`src/rtl/sdram_mem_port.sv`:
```
// CPU-side port onto the SDRAM block interface: single-word loads/stores become
// 128-bit block reads and write-through read-modify-writes via a one-line buffer.
module sdram_mem_port #(
  parameter int BLOCK_BITS = 128,
  parameter int WORD_BITS  = 32,
  parameter int ADDR_BITS  = 26
) (
  input  logic                                        iclk,
  input  logic                                        ireset_n,
  input  logic                                        icpu_req,
  input  logic                                        icpu_we,
  input  logic [ADDR_BITS-1:0]                        icpu_addr,
  input  logic [WORD_BITS-1:0]                        icpu_wdata,
  input  logic [WORD_BITS/8-1:0]                      icpu_be,
  output logic [WORD_BITS-1:0]                        ocpu_rdata,
  output logic                                        ocpu_ready,
  output logic                                        ocpu_busy,
  output logic                                        oread_req,
  output logic [ADDR_BITS-$clog2(BLOCK_BITS/8)-1:0]   oread_address,
  input  logic [BLOCK_BITS-1:0]                       iread_data,
  input  logic                                        iread_ack,
  output logic                                        owrite_req,
  output logic [ADDR_BITS-$clog2(BLOCK_BITS/8)-1:0]   owrite_address,
  output logic [BLOCK_BITS-1:0]                       owrite_data,
  input  logic                                        iwrite_ack,
  input  logic                                        iin_use
);

  localparam int OFF_BITS = $clog2(BLOCK_BITS/8);
  localparam int WORDS    = BLOCK_BITS/WORD_BITS;
  localparam int SEL_BITS = $clog2(WORDS);
  localparam int TAG_BITS = ADDR_BITS - OFF_BITS;
  localparam int LANES    = WORD_BITS/8;

  typedef enum logic [2:0] {IDLE, RD_REQ, MERGE, WR_REQ, RESP} state_t;

  state_t state, state_next;

  logic                  cap_we;
  logic [TAG_BITS-1:0]   cap_tag;
  logic [SEL_BITS-1:0]   cap_sel;
  logic [WORD_BITS-1:0]  cap_wdata;
  logic [LANES-1:0]      cap_be;

  logic [BLOCK_BITS-1:0] buf_data;
  logic [TAG_BITS-1:0]   buf_tag;
  logic                  buf_valid;

  logic [BLOCK_BITS-1:0] merged;
  logic [WORD_BITS-1:0]  buf_word;
  logic [TAG_BITS-1:0]   req_tag;
  logic                  hit;
  logic                  rd_done;
  logic                  wr_done;
  logic                  unused_byte_bits;

  assign req_tag          = icpu_addr[ADDR_BITS-1:OFF_BITS];
  assign hit              = buf_valid && (buf_tag == req_tag);
  assign unused_byte_bits = ^icpu_addr[OFF_BITS-SEL_BITS-1:0];

  // An ack only counts while our own request is outstanding in the matching state.
  assign rd_done = (state == RD_REQ) && oread_req && iread_ack;
  assign wr_done = (state == WR_REQ) && owrite_req && iwrite_ack;

  always_comb begin
    merged   = buf_data;
    buf_word = '0;
    for (int unsigned w = 0; w < WORDS; w++) begin
      if (cap_sel == SEL_BITS'(w)) begin
        buf_word = buf_data[w*WORD_BITS +: WORD_BITS];
        for (int unsigned b = 0; b < LANES; b++) begin
          if (cap_be[b]) merged[w*WORD_BITS + b*8 +: 8] = cap_wdata[b*8 +: 8];
        end
      end
    end
  end

  always_ff @(posedge iclk) begin
    if (!ireset_n) state <= IDLE;
    else           state <= state_next;
  end

  always_comb begin
    state_next = state;
    unique case (state)
      IDLE: begin
        if (icpu_req) begin
          if (icpu_we) begin
            if (icpu_be == '0) state_next = RESP;
            else if (hit)      state_next = MERGE;
            else               state_next = RD_REQ;
          end else begin
            state_next = hit ? RESP : RD_REQ;
          end
        end
      end
      RD_REQ:  if (rd_done) state_next = cap_we ? MERGE : RESP;
      MERGE:   state_next = WR_REQ;
      WR_REQ:  if (wr_done) state_next = RESP;
      RESP:    state_next = IDLE;
      default: state_next = IDLE;
    endcase
  end

  always_comb begin
    ocpu_ready = (state == RESP);
    ocpu_busy  = (state != IDLE);
    ocpu_rdata = '0;
    if ((state == RESP) && !cap_we) ocpu_rdata = buf_word;
  end

  always_ff @(posedge iclk) begin
    if (!ireset_n) begin
      oread_req      <= 1'b0;
      owrite_req     <= 1'b0;
      oread_address  <= '0;
      owrite_address <= '0;
      owrite_data    <= '0;
      buf_valid      <= 1'b0;
    end else begin
      case (state)
        IDLE: if (icpu_req && (state_next == RD_REQ)) oread_address <= req_tag;
        RD_REQ: begin
          if (rd_done) begin
            oread_req <= 1'b0;
            buf_valid <= 1'b1;
          end else if (!oread_req && !iin_use) begin
            oread_req <= 1'b1;
          end
        end
        MERGE: begin
          owrite_address <= buf_tag;
          owrite_data    <= merged;
        end
        WR_REQ: begin
          if (wr_done)                      owrite_req <= 1'b0;
          else if (!owrite_req && !iin_use) owrite_req <= 1'b1;
        end
        default: ;
      endcase
    end
  end

  // Buffer contents and captured request need no reset: buf_valid gates their use.
  always_ff @(posedge iclk) begin
    if ((state == IDLE) && icpu_req) begin
      cap_we    <= icpu_we;
      cap_tag   <= req_tag;
      cap_sel   <= icpu_addr[OFF_BITS-1:OFF_BITS-SEL_BITS];
      cap_wdata <= icpu_wdata;
      cap_be    <= icpu_be;
    end
    if (rd_done) begin
      buf_data <= iread_data;
      buf_tag  <= cap_tag;
    end
    if (state == MERGE) buf_data <= merged;
  end

endmodule

```
`config.mk`:
```
export PLATFORM = ihp-sg13g2
export DESIGN_NAME = sdram_mem_port
export DESIGN_NICKNAME = d
export VERILOG_FILES = /design/src/rtl/sdram_mem_port.sv
export SDC_FILE = /design/constraint.sdc
export NUM_CORES = 1
export LEC_CHECK = 0
export BUFFER_PORTS_ARGS = -buffer_cell sg13g2_buf_2
export CORE_UTILIZATION = 30
export CTS_CLUSTER_DIAMETER = 100
export DETAILED_ROUTE_END_ITERATION = 10
export HOLD_SLACK_MARGIN = 0.02
export PLACE_DENSITY_LB_ADDON = 0.08
export SLEW_MARGIN = 20
export SYNTH_ARGS = -nofsm -noshare
export SYNTH_HDL_FRONTEND = slang
export SYNTH_SLANG_ARGS = --single-unit
export TNS_END_PERCENT = 50
```
`constraint.sdc`:
```
create_clock -name iclk -period 3.65 [get_ports iclk]
set_input_delay 0.365 -clock iclk [delete_from_list [all_inputs] [get_ports iclk]]
set_output_delay 0.365 -clock iclk [all_outputs]
set_load 0.02 [all_outputs]
```
==> metrics.md, run 1 <==
| Metric | Value |
|---|---|
| Outcome | `completed` |
| I/O pin total | `405` |
| Worst r2r dst | `buf_data[113]` |
| Post-layout min period | `roughly 2.4 ns` |
| Via count | `16,000` |
| Fin Setup TNS | `0 ns` |
| PortBufs | `roughly 400` |
| Routed length per instance | `35.4 µm` |
| Final Worst Setup Slack | `1.28 ns` |
| Yosys warns | `1` |
| Synthesis-to-finish area growth | `22.7%` |
| Crit-path max cell delay | `~0.31 ns` |
| Worst Reg-to-Reg Cells | `6` |
| Syn_area_per_cell | `approximately 18 µm²` |
| Crit-path slowest cell | `buf_1` |
| WS Path Type | `flop to primary output` |
| Worst slack at placement | `roughly 1.3 ns` |
| HP Class | `input port to flop` |
| Worst slew pin tran | `between 0.6 and 0.7 ns` |
| DIE AREA | `between 100,000 and 150,000 µm²` |
| Hold Fails Final Rpt | `0` |
| Largest area contributor in the netlist | `dfrbpq_1` |
| CP required | `around 3.3 ns` |
| Post-DP HPWL | `between 80 and 90 mm` |
| Cts hold-fix bufs | `0` |
| Crit. End Element | `primary output` |
| Clock buffer depth | `3` |
| Layout fillers | `slightly below 8,000` |
| Arrival @ worst endpoint | `2.00 ns` |
| Share of cells above drive strength 1 | `between 10% and 20%` |
| # DRC | `0` |
| Max Slew Vio Count | `0` |
| Placed inst area | `42,000 µm²` |
| Synth top area cells | `dfrbpq_1, mux2_1, nor2_1` |
| Drt first-iter violations | `about 700` |
| Worst setup path startpoint | `state[1]` |
| CP max FO | `8` |
| Clk pin slew, worst setup/hold paths | `about 0.030 ns` |
| Mapped Area | `about 37,000 µm²` |
| Post-synth top cells | `dfrbpq_1, nor2_1, mux2_1` |
| N_diodes | `0` |
| CORE AREA | `about 120,000 µm²` |
| First-pass GRT wire length | `146 mm` |
| Worst-skew pair later-pin latency | `around 0.3 ns` |
| Final period util | `64.8%` |
| Cells after synthesis | `~2,100` |
| Root Buffer | `buf_16` |
| GPL Wtd Cong | `0.544` |
| Final WL | `a little over 100 mm` |
| R2R Setup Slk | `1.45 ns` |
| Crit-path cells | `buf_1 > nor3_1 > and2_1 > buf_1 > buf_1 > and2_1 > buf_2` |
| Nets | `between 3,000 and 4,000` |
| CTS buffer count | `58` |
| Total power | `between 10 and 15 mW` |
| Peak supply drop | `between 3000 and 4000 µV` |
| TritonCTS clock tree | `built` |
| Congestion Overflow GR | `0` |
| N_taps | `0` |
| Die Wd | `a little under 400 µm` |
| Register area share after synthesis | `52.0%` |
| Initial core utilization | `just over 30%` |
| RSZ-0062 raised after global routing | `no` |
| Std-Cell Rows | `92` |
| Cell variety after synth | `35` |
| Via/cell ratio | `5.57` |
| Yosys reg bits | `389` |
| RR Startpoint | `cap_sel[1]` |
| Maximum number of pins on one net before global-route repair | `9` |
| Clk sink count | `~400` |
| Slew HR | `between 70 and 80%` |
| CP dominant cell by count | `buf_1` |
| Fmax | `423 MHz` |
| Post-CTS Resized | `0` |
| Most frequently used flop master after synthesis | `dfrbpq_1` |
| Skew final | `~0.0083 ns` |
| Max-fanout violation count | `0` |
| Post-CTS setup buffers | `0` |
| Crit path capture | `ocpu_rdata[0]` |
| Max-capacitance violation count | `0` |
| Htree depth | `3` |
| PwrDens | `295 nW/µm²` |
| Post-route cell area | `between 40,000 and 50,000 µm²` |
| Drt pass-1 iters | `4` |
| Remaining antenna violation count | `0` |
| Die Y | `about 380 µm` |
| Top-count cell post-synth | `dfrbpq_1` |
| Vias in the first global route | `between 15,000 and 20,000` |
| Synth top area share | `52.0%` |
| GRT Total Usage | `slightly below 9%` |
| Initial antenna violation count | `0` |
| CP startpoint kind | `flop` |
| Finish-stage setup viols | `0` |
| Leakage | `about 5000 nW` |
[cell type report]
type | count | area (µm²) | share of cell area, %
clock buffer | 66 | 2970 | 6.61
sequential | 389 | 19100 | 42.4
tie | 389 | 2820 | 6.28
inverter | 168 | 916 | 2.04
multi-input combinational | 1287 | 14200 | 31.6
timing repair buffer | 580 | 4950 | 11.0
[flip-flops by register name, summed over array words and instances (netlist names)]
name and flops:
oread_req 1, cap_sel 2, buf_tag 22, buf_valid 1, cap_be 4, owrite_data 128
owrite_req 1, cap_tag 22, cap_we 1, buf_data 128, owrite_address 22, state 3
cap_wdata 32, oread_address 22
[worst max-delay path, delay by kind of cell, from the launching register on]
family,cells,cell delay [ns]
buf+inv,4,0.87
flops,1,0.19
simple gates,3,0.65
[worst min-delay path by stage]
stage,startpoint,end,cells past startpoint
6_report,iread_data[124],buf_data[124],3
5_1_grt,iread_data[46],buf_data[46],3
4_1_cts,iread_data[45],buf_data[45],3
3_5_place_dp,oread_address[20],oread_address[20],2
3_3_place_gp,oread_address[17],oread_address[17],2
2_1_floorplan,buf_data[0],buf_data[0],2
[power breakdown]
group          internal (mW)  switching (mW)
combinational          0.968           0.814
sequential              6.94           0.513
clock                   2.61            1.39
[layer usage]
metal	wire length [µm]	vias to the layer above	track usage, %
Metal5	13	-	0
Metal1	-	8475	-
Metal4	716	2	0.00850
Metal2	51700	7397	19.9
Metal3	49600	149	15.6
[cells by family after synthesis]
family / after synthesis / synth area share [%]
buffers and inverters: 378 / 9.14
other: 1 / 0.0198
and+or+nand+nor: 738 / 16.1
DFF: 389 / 52.0
AOI/OAI and AO/OA: 304 / 9.01
muxes: 223 / 12.8
xor gates and xnor gates: 22 / 0.872
[per-stage QoR]
| stage | hold slack, ns | utilization [%] | instances |
|---|---|---|---|
| floorplan | 0.275 | - | 2443 |
| finish | 0.250 | 37.0 | 2879 |
| CTS | 0.172 | 37.0 | 2879 |
| global placement | 0.286 | 34.6 | 2813 |
| global route | 0.178 | 37.0 | 2879 |
| detailed placement | 0.284 | 34.6 | 2813 |
[placed cells by master, fill, tap and decap left out, types with 46 or more instances in the layout]
cell type / n
dfrbpq_1: 389
inv_1: 167
nor3_1: 123
a221oi_1: 99
a21oi_1: 122
mux2_1: 190
buf_2: 404
nand2_1: 168
tiehi: 389
o21ai_1: 82
and2_1: 46
buf_1: 175
buf_16: 65
nor2_1: 334
No activity file was read; power rests on OpenSTA's default activity.
==> run 2: changes to the inputs <==
==> constraint.sdc (replaced) <==
create_clock -name iclk -period 2.2 [get_ports iclk]
set_input_delay 0.22 -clock iclk [delete_from_list [all_inputs] [get_ports iclk]]
set_output_delay 0.22 -clock iclk [all_outputs]
set_load 0.02 [all_outputs]
==> run 2 against run 1 <==
  * Wire length is 0.67% lower
  * Critical path depth decreased by 2
  * Cell area increased by 0.88%
  * Register-to-register slack got worse by 1.0 ns
  * Cell count up 0.94%
  * Utilization up 0.33 points
  * Sequential power rose by 66%
  * Combinational power up 65%
  * Count of clock-buffer cells in the layout unchanged
  * Die area unchanged
  * Critical endpoint is now ocpu_rdata[12]
  * Largest cell class unchanged
==> metrics.md, run 2 (synthesis results as in run 1) <==
| Metric | Value |
|---|---|
| Worst Reg-to-Reg Cells | `5 (-1)` |
| TritonCTS clock tree | `built` |
| Via/cell ratio | `5.56 (about the same)` |
| Max-capacitance violation count | `0 (unchanged)` |
| Most frequent cells in the layout | `buf_2, dfrbpq_1, tiehi` |
| Clock buffer depth | `3 (unchanged)` |
| Nets | `3,095 (+0.81%)` |
| Post-DP HPWL | `81.8 mm (+1.3%)` |
| Htree depth | `3 (unchanged)` |
| Congestion Overflow GR | `0 (unchanged)` |
| Via count | `16,200 (+0.89%)` |
| Post-CTS setup buffers | `0 (unchanged)` |
| First-pass GRT wire length | `146 mm (+0.21%)` |
| Maximum number of pins on one net before global-route repair | `9 (unchanged)` |
| Remaining antenna violation count | `0 (unchanged)` |
| Largest regs | `buf_data x128, owrite_data x128, cap_wdata x32` |
| Most common cell after layout, fill and taps aside | `buf_2` |
| Crit-path slowest cell | `buf_1` |
| Routed Metal4 length | `961 µm (+34%)` |
| WHS Endpoint | `buf_data[35]` |
| Clk sink count | `389 (unchanged)` |
| Metal3 WL | `48.5 mm (-2.4%)` |
| Drt first-iter violations | `759 (+9.5%)` |
| Crit-path max cell delay | `0.34 ns (+0.03 ns)` |
| Fin Setup TNS | `0 ns (unchanged)` |
| HP Class | `input port to flop` |
| Outcome | `completed` |
| Final period util | `88.0%` |
| Wl on Metal2 | `51.8 mm (+0.18%)` |
| N_taps | `0 (unchanged)` |
| PortBufs | `402 (unchanged)` |
| Share of cells above drive strength 1 | `17.6% (+0.84 points)` |
| Worst r2r dst | `buf_data[107]` |
| PwrDens | `485 nW/µm² (+65%)` |
| RSZ-0062 raised after global routing | `no` |
| Leakage | `4960 nW (-0.46%)` |
| Clk pin slew, worst setup/hold paths | `0.03 ns (about the same)` |
| Placed inst area | `42,300 µm² (+0.83%)` |
| Arrival @ worst endpoint | `1.72 ns (-0.28 ns)` |
| Max-fanout violation count | `0 (unchanged)` |
| GRT Total Usage | `8.78% (-0.022 points)` |
| Peak supply drop | `13,000 µV (+250%)` |
| Worst slew pin tran | `0.625 ns (-0.0278 ns)` |
| Crit. End Element | `primary output` |
| Max Slew Vio Count | `0 (unchanged)` |
| Worst Hold Depth | `3 (unchanged)` |
| RR Startpoint | `cap_sel[0]` |
| CTS buffer count | `59 (+1.7%)` |
| Initial antenna violation count | `0 (unchanged)` |
| Worst-skew pair later-pin latency | `0.29 ns (about the same)` |
| Vias in the first global route | `17,700 (+0.67%)` |
| Post-CTS Resized | `0 (unchanged)` |
| Fmax | `between 500 and 600 MHz` |
| Hold Fails Final Rpt | `0 (unchanged)` |
| DIE AREA | `148,000 µm² (unchanged)` |
| Std-Cell Rows | `92 (unchanged)` |
| Skew final | `0.00738 ns (-0.000904 ns)` |
| Cts hold-fix bufs | `0 (unchanged)` |
| N_diodes | `0 (unchanged)` |
| Crit-path cells | `buf_1 > buf_1 > mux4_1 > and2_1 > buf_2` |
| Routed length per instance | `34.9 µm (-1.6%)` |
| Post-layout min period | `around 1.9 ns` |
| R2R Setup Slk | `0.41 ns (-1.04 ns)` |
| # DRC | `0 (unchanged)` |
| I/O pin total | `405 (unchanged)` |
| Post-route cell area | `45,300 µm² (+0.88%)` |
| Finish-stage setup viols | `0 (unchanged)` |
| Synthesis-to-finish area growth | `23.8%` |
| Die Wd | `384 µm (unchanged)` |
| Hold_sp | `iread_data[35]` |
| Final WL | `101 mm (-0.67%)` |
| Drt pass-1 iters | `5 (+1)` |
| CP dominant cell by count | `buf_1` |
| Die Y | `384 µm (unchanged)` |
| WS Path Type | `flop to primary output` |
| GPL Wtd Cong | `0.543 (-0.15%)` |
| Slew HR | `75.1% (+1.1 points)` |
| CP max FO | `7 (-1)` |
| Root Buffer | `buf_16` |
| CORE AREA | `121,000 µm² (unchanged)` |
| CP startpoint kind | `flop` |
| Initial core utilization | `30.2% (unchanged)` |
| CP required | `1.98 ns (-1.30 ns)` |
## run 2: changes by cell type in the layout (fill, tap and decap cells not counted), sizes merged
cell	change
buf	+24
inv	+3
## run 2: worst max-delay path by stage
stage,start,end,depth (start not counted)
final,cap_sel[0],ocpu_rdata[12],5
after global routing,cap_sel[0],ocpu_rdata[7],5
after CTS,cap_sel[0],ocpu_rdata[21],5
after detailed placement,cap_sel[0],buf_data[107],5
after global placement,cap_sel[0],ocpu_rdata[21],5
after floorplan,state[2],ocpu_rdata[10],7
## run 2: critical path, delay by kind of cell, from the launching register on
family,cells,cell delay [ns]
flops,1,0.28
buf+inv,3,0.73
mux,1,0.31
simple gates,1,0.10
## run 2: routing by layer
metal	share of wire (%)	global-route usage, %	vias up
Metal1	-	-	8545
Metal2	51	20.1	7462
Metal3	48	15.4	152
Metal4	0.95	0.00567	6
Metal5	0.16	0.0460	-
## run 2: power breakdown
part / internal (mW) / switching (mW)
Clock: 4.36 / 2.28
Sequential: 11.5 / 0.889
Combinational: 1.61 / 1.32
## run 2: layout make-up
cell class	count	area, µm²
sequential	389	19100
fill	7840	76000
multi-input combinational	1287	14200
tie	389	2820
timing repair buffer	604	5300
inverter	168	916
clock inverter	3	21.8
clock buffer	66	2990
## run 2: per-stage QoR
stage	util, %	hold slack, ns	power, mW	cells	worst slack (ns)
global route	37.4	0.0415	22.9	2906	0.0460
finish	37.4	0.108	22.0	2906	0.263
global placement	34.9	0.285	15.4	2837	0.409
CTS	37.3	0.0381	22.1	2906	0.0529
floorplan	-	0.275	14.5	2443	0.947
detailed placement	34.9	0.284	15.4	2837	0.408
==> run 3: changes to the inputs <==
--- a/config.mk
+++ b/config.mk
@@ -5,6 +5,7 @@
 export SDC_FILE = /design/constraint.sdc
 export NUM_CORES = 1
 export LEC_CHECK = 0
+export ABC_AREA = 1
 export BUFFER_PORTS_ARGS = -buffer_cell sg13g2_buf_2
 export CORE_UTILIZATION = 30
 export CTS_CLUSTER_DIAMETER = 100
==> run 3 against run 2 <==
  * Critical path depth increased by 2
  * Non-clock buffer count increased by 37
  * Synthesized area decreased by 0.74%
  * Global-route usage increased by 0.26 points
  * Largest cell class unchanged
  * Synthesized cell count increased by 6.9%
  * Setup slack got worse by 0.026 ns
==> metrics.md, run 3 <==
| Metric | Value |
|---|---|
| Outcome | `completed` |
| Drt pass-1 iters | `4 (-1)` |
| Synth top area cells | `dfrbpq_1, nand2_1, a21oi_1` |
| Final WL | `104 mm (+2.9%)` |
| Arrival @ worst endpoint | `1.74 ns (+0.02 ns)` |
| Congestion Overflow GR | `0 (unchanged)` |
| # DRC | `0 (unchanged)` |
| Placed inst area | `42,000 µm² (-0.63%)` |
| Fmax | `509 MHz (-1.3%)` |
| Crit path depth | `7 (+2)` |
| Routed length per instance | `33.5 µm (-4.1%)` |
| Max Slew Vio Count | `0 (unchanged)` |
| XOR/XNOR Fraction of Synth Area | `0.479% (-0.39 points)` |
| Clk sink count | `389 (unchanged)` |
| Post-layout min period | `1.96 ns (+0.0261 ns)` |
| Via/cell ratio | `5.59 (+0.57%)` |
| Largest family of logic cells by synthesized area | `compound AO/OA/AOI/OAI gates` |
| Worst slew pin tran | `0.376 ns (-0.249 ns)` |
| Die Wd | `383 µm (-0.34%)` |
| CP startpoint kind | `flop` |
| Syn_area_per_cell | `16.5 µm² (-7.2%)` |
| Final period util | `89.2% (+1.2 points)` |
| Most frequently used flop master after synthesis | `dfrbpq_1` |
| Std-Cell Rows | `91 (-1.1%)` |
| Cells after synthesis | `2,197 (+6.9%)` |
| RSZ-0062 raised after global routing | `no` |
| Skew final | `0.00783 ns (+0.000445 ns)` |
| Crit path capture | `ocpu_rdata[10]` |
| Nets | `3,304 (+6.8%)` |
| Yosys reg bits | `389 (unchanged)` |
| Placed Cells | `3,046 (+7.4%)` |
| I/O pin total | `405 (unchanged)` |
| Finish-stage setup viols | `0 (unchanged)` |
| Worst r2r dst | `buf_data[70]` |
| Clock buffer depth | `3 (unchanged)` |
| Compound-Gate Fraction of Synth Area | `21.4% (+12 points)` |
| DIE AREA | `147,000 µm² (-0.67%)` |
| Yosys warns | `1 (unchanged)` |
| Largest regs | `buf_data x128, owrite_data x128, cap_wdata x32` |
| HP Class | `input port to flop` |
| R2R Setup Slk | `0.40 ns (about the same)` |
| PortBufs | `402 (unchanged)` |
| Synth top area share | `52.4% (+0.40 points)` |
| Total power | `21.4 mW (-2.9%)` |
| Non-Filler Instances | `3,118 (+7.3%)` |
| Share of cells above drive strength 1 | `22.2% (+4.6 points)` |
| Top-count cell post-synth | `nand2_1` |
| CP required | `1.98 ns (about the same)` |
| GPL Wtd Cong | `0.543 (-0.15%)` |
| PwrDens | `474 nW/µm² (-2.2%)` |
| WS Path Type | `flop to primary output` |
| Htree depth | `3 (unchanged)` |
| CORE AREA | `120,000 µm² (-1.5%)` |
| GRT Total Usage | `9.04% (+0.26 points)` |
| Maximum number of pins on one net before global-route repair | `9 (unchanged)` |
| Max-fanout violation count | `0 (unchanged)` |
| Crit-path slowest cell | `nand2_1` |
| First-pass GRT wire length | `149 mm (+2.0%)` |
| Initial core utilization | `30.4% (+0.23 points)` |
| Remaining antenna violation count | `0 (unchanged)` |
| Peak supply drop | `38,900 µV (+200%)` |
| Mapped Area | `36,400 µm² (-0.74%)` |
| Worst-skew pair later-pin latency | `0.30 ns (about the same)` |
| Vias in the first global route | `18,100 (+2.4%)` |
| Leakage | `4860 nW (-2.0%)` |
| Die Y | `383 µm (-0.34%)` |
| Mux cell area share after synthesis | `1.70% (-11 points)` |
| Most common cell after layout, fill and taps aside | `nand2_1` |
| Register area share after synthesis | `52.4% (+0.40 points)` |
| TritonCTS clock tree | `built` |
| Simple-gate share of the synthesized area | `13.5% (-2.7 points)` |
| RR Startpoint | `state[2]` |
| CP dominant cell by count | `buf_2` |
| Most frequent cells in the layout | `nand2_1, buf_2, dfrbpq_1, tiehi, a21oi_1` |
| Via count | `17,400 (+7.9%)` |
| N_diodes | `0 (unchanged)` |
| Max-capacitance violation count | `0 (unchanged)` |
| Slew HR | `85.0% (+9.9 points)` |
| Final Worst Setup Slack | `0.237 ns (-0.0261 ns)` |
| Post-DP HPWL | `86.1 mm (+5.3%)` |
| Initial antenna violation count | `0 (unchanged)` |
| Crit. End Element | `primary output` |
| Cts hold-fix bufs | `0 (unchanged)` |
| Largest area contributor in the netlist | `dfrbpq_1` |
| CP top delay family | `buffers and inverters` |
| Buf+Inv Stages, Crit Path | `4 (+1)` |
| Post-synth top cells | `nand2_1, dfrbpq_1, a21oi_1` |
| Root Buffer | `buf_16` |
| Clk pin slew, worst setup/hold paths | `0.03 ns (about the same)` |
| Drt first-iter violations | `908 (+20%)` |
| Post-route cell area | `45,000 µm² (-0.65%)` |
| CP max FO | `8 (+1)` |
| Post-CTS setup buffers | `0 (unchanged)` |
| Cell variety after synth | `32 (-8.6%)` |
| Fin Setup TNS | `0 ns (unchanged)` |
| Worst setup path startpoint | `state[1]` |
| N_taps | `0 (unchanged)` |
| Synthesis-to-finish area growth | `23.9% (about the same)` |
| CTS buffer count | `59 (unchanged)` |
| Post-CTS Resized | `0 (unchanged)` |
| Worst Reg-to-Reg Cells | `9 (+4)` |
| Crit-path cells | `inv_1 > and3_1 > nand2_1 > buf_2 > buf_2 > a21oi_1 > buf_2` |
| Worst slack at placement | `0.347 ns (-0.0610 ns)` |
| Hold Fails Final Rpt | `0 (unchanged)` |
| Crit-path max cell delay | `0.31 ns (-0.03 ns)` |
## run 3: cell types whose count changed after synthesis, sizes merged, moves of 29 or more
cell    previous run  this run
a21oi            122       369
a221oi            99         0
a22oi              1       214
and2              46         2
buf              209       180
inv              168       208
mux2             191        34
mux4              32         0
nand2            168       464
nor2             336        92
nor3             123        10
o21ai             82       163
## run 3: layer usage
| metal | wire, µm | GRT usage [%] |
|---|---|---|
| Metal2 | 53900 | 21.4 |
| Metal5 | 27 | 0 |
| Metal3 | 48400 | 15.2 |
| Metal4 | 2000 | 0.160 |
## run 3: power by group
part           switching [mW]  internal (mW)  total, mW
Clock                    2.29           4.30       6.60
Sequential              0.701           11.2       11.9
Combinational            1.71           1.17       2.89
Total                    4.71           16.6       21.4
## run 3: logic make-up after synthesis
group	after synthesis
other	1
AND/OR/NAND/NOR	626
flip-flops	389
XOR/XNOR	12
multiplexers	34
buffers and inverters	388
AO/OA/AOI/OAI	747
## run 3: worst min-delay path by stage
stage	from	endpoint	slack, ns	cells after the start
after floorplan	cap_tag[0]	buf_tag[0]	0.27	2
after global placement	oread_address[2]	oread_address[2]	0.28	2
after detailed placement	oread_address[2]	oread_address[2]	0.28	2
after CTS	icpu_wdata[11]	cap_wdata[11]	0.03	2
after global routing	icpu_wdata[12]	cap_wdata[12]	0.03	2
final	icpu_wdata[11]	cap_wdata[11]	0.11	2
## run 3: stage by stage
step	hold slack (ns)	utilization, %
3_5_place_dp	0.277	35.2
2_1_floorplan	0.269	-
6_report	0.111	37.7
4_1_cts	0.0340	37.7
3_3_place_gp	0.276	35.2
5_1_grt	0.0328	37.7
## run 3: final cells by class
cell class,count,area [µm²]
Inverter,208,1250
Multi-Input combinational cell,1419,13500
Sequential cell,389,19100
Timing Repair Buffer,641,5450
Clock inverter,7,45.4
Clock buffer,65,2950
Tie cell,389,2820
Fill cell,7809,74500
## run 3: worst register-to-register path: stages, from the launching register on
cell and delay, ns:
dfrbpq_1 0.22, nor2_2 0.07, nand2_1 0.08, buf_1 0.30, buf_1 0.24, buf_1 0.20, buf_1 0.20, buf_1 0.18
a21oi_2 0.09, a22oi_1 0.09
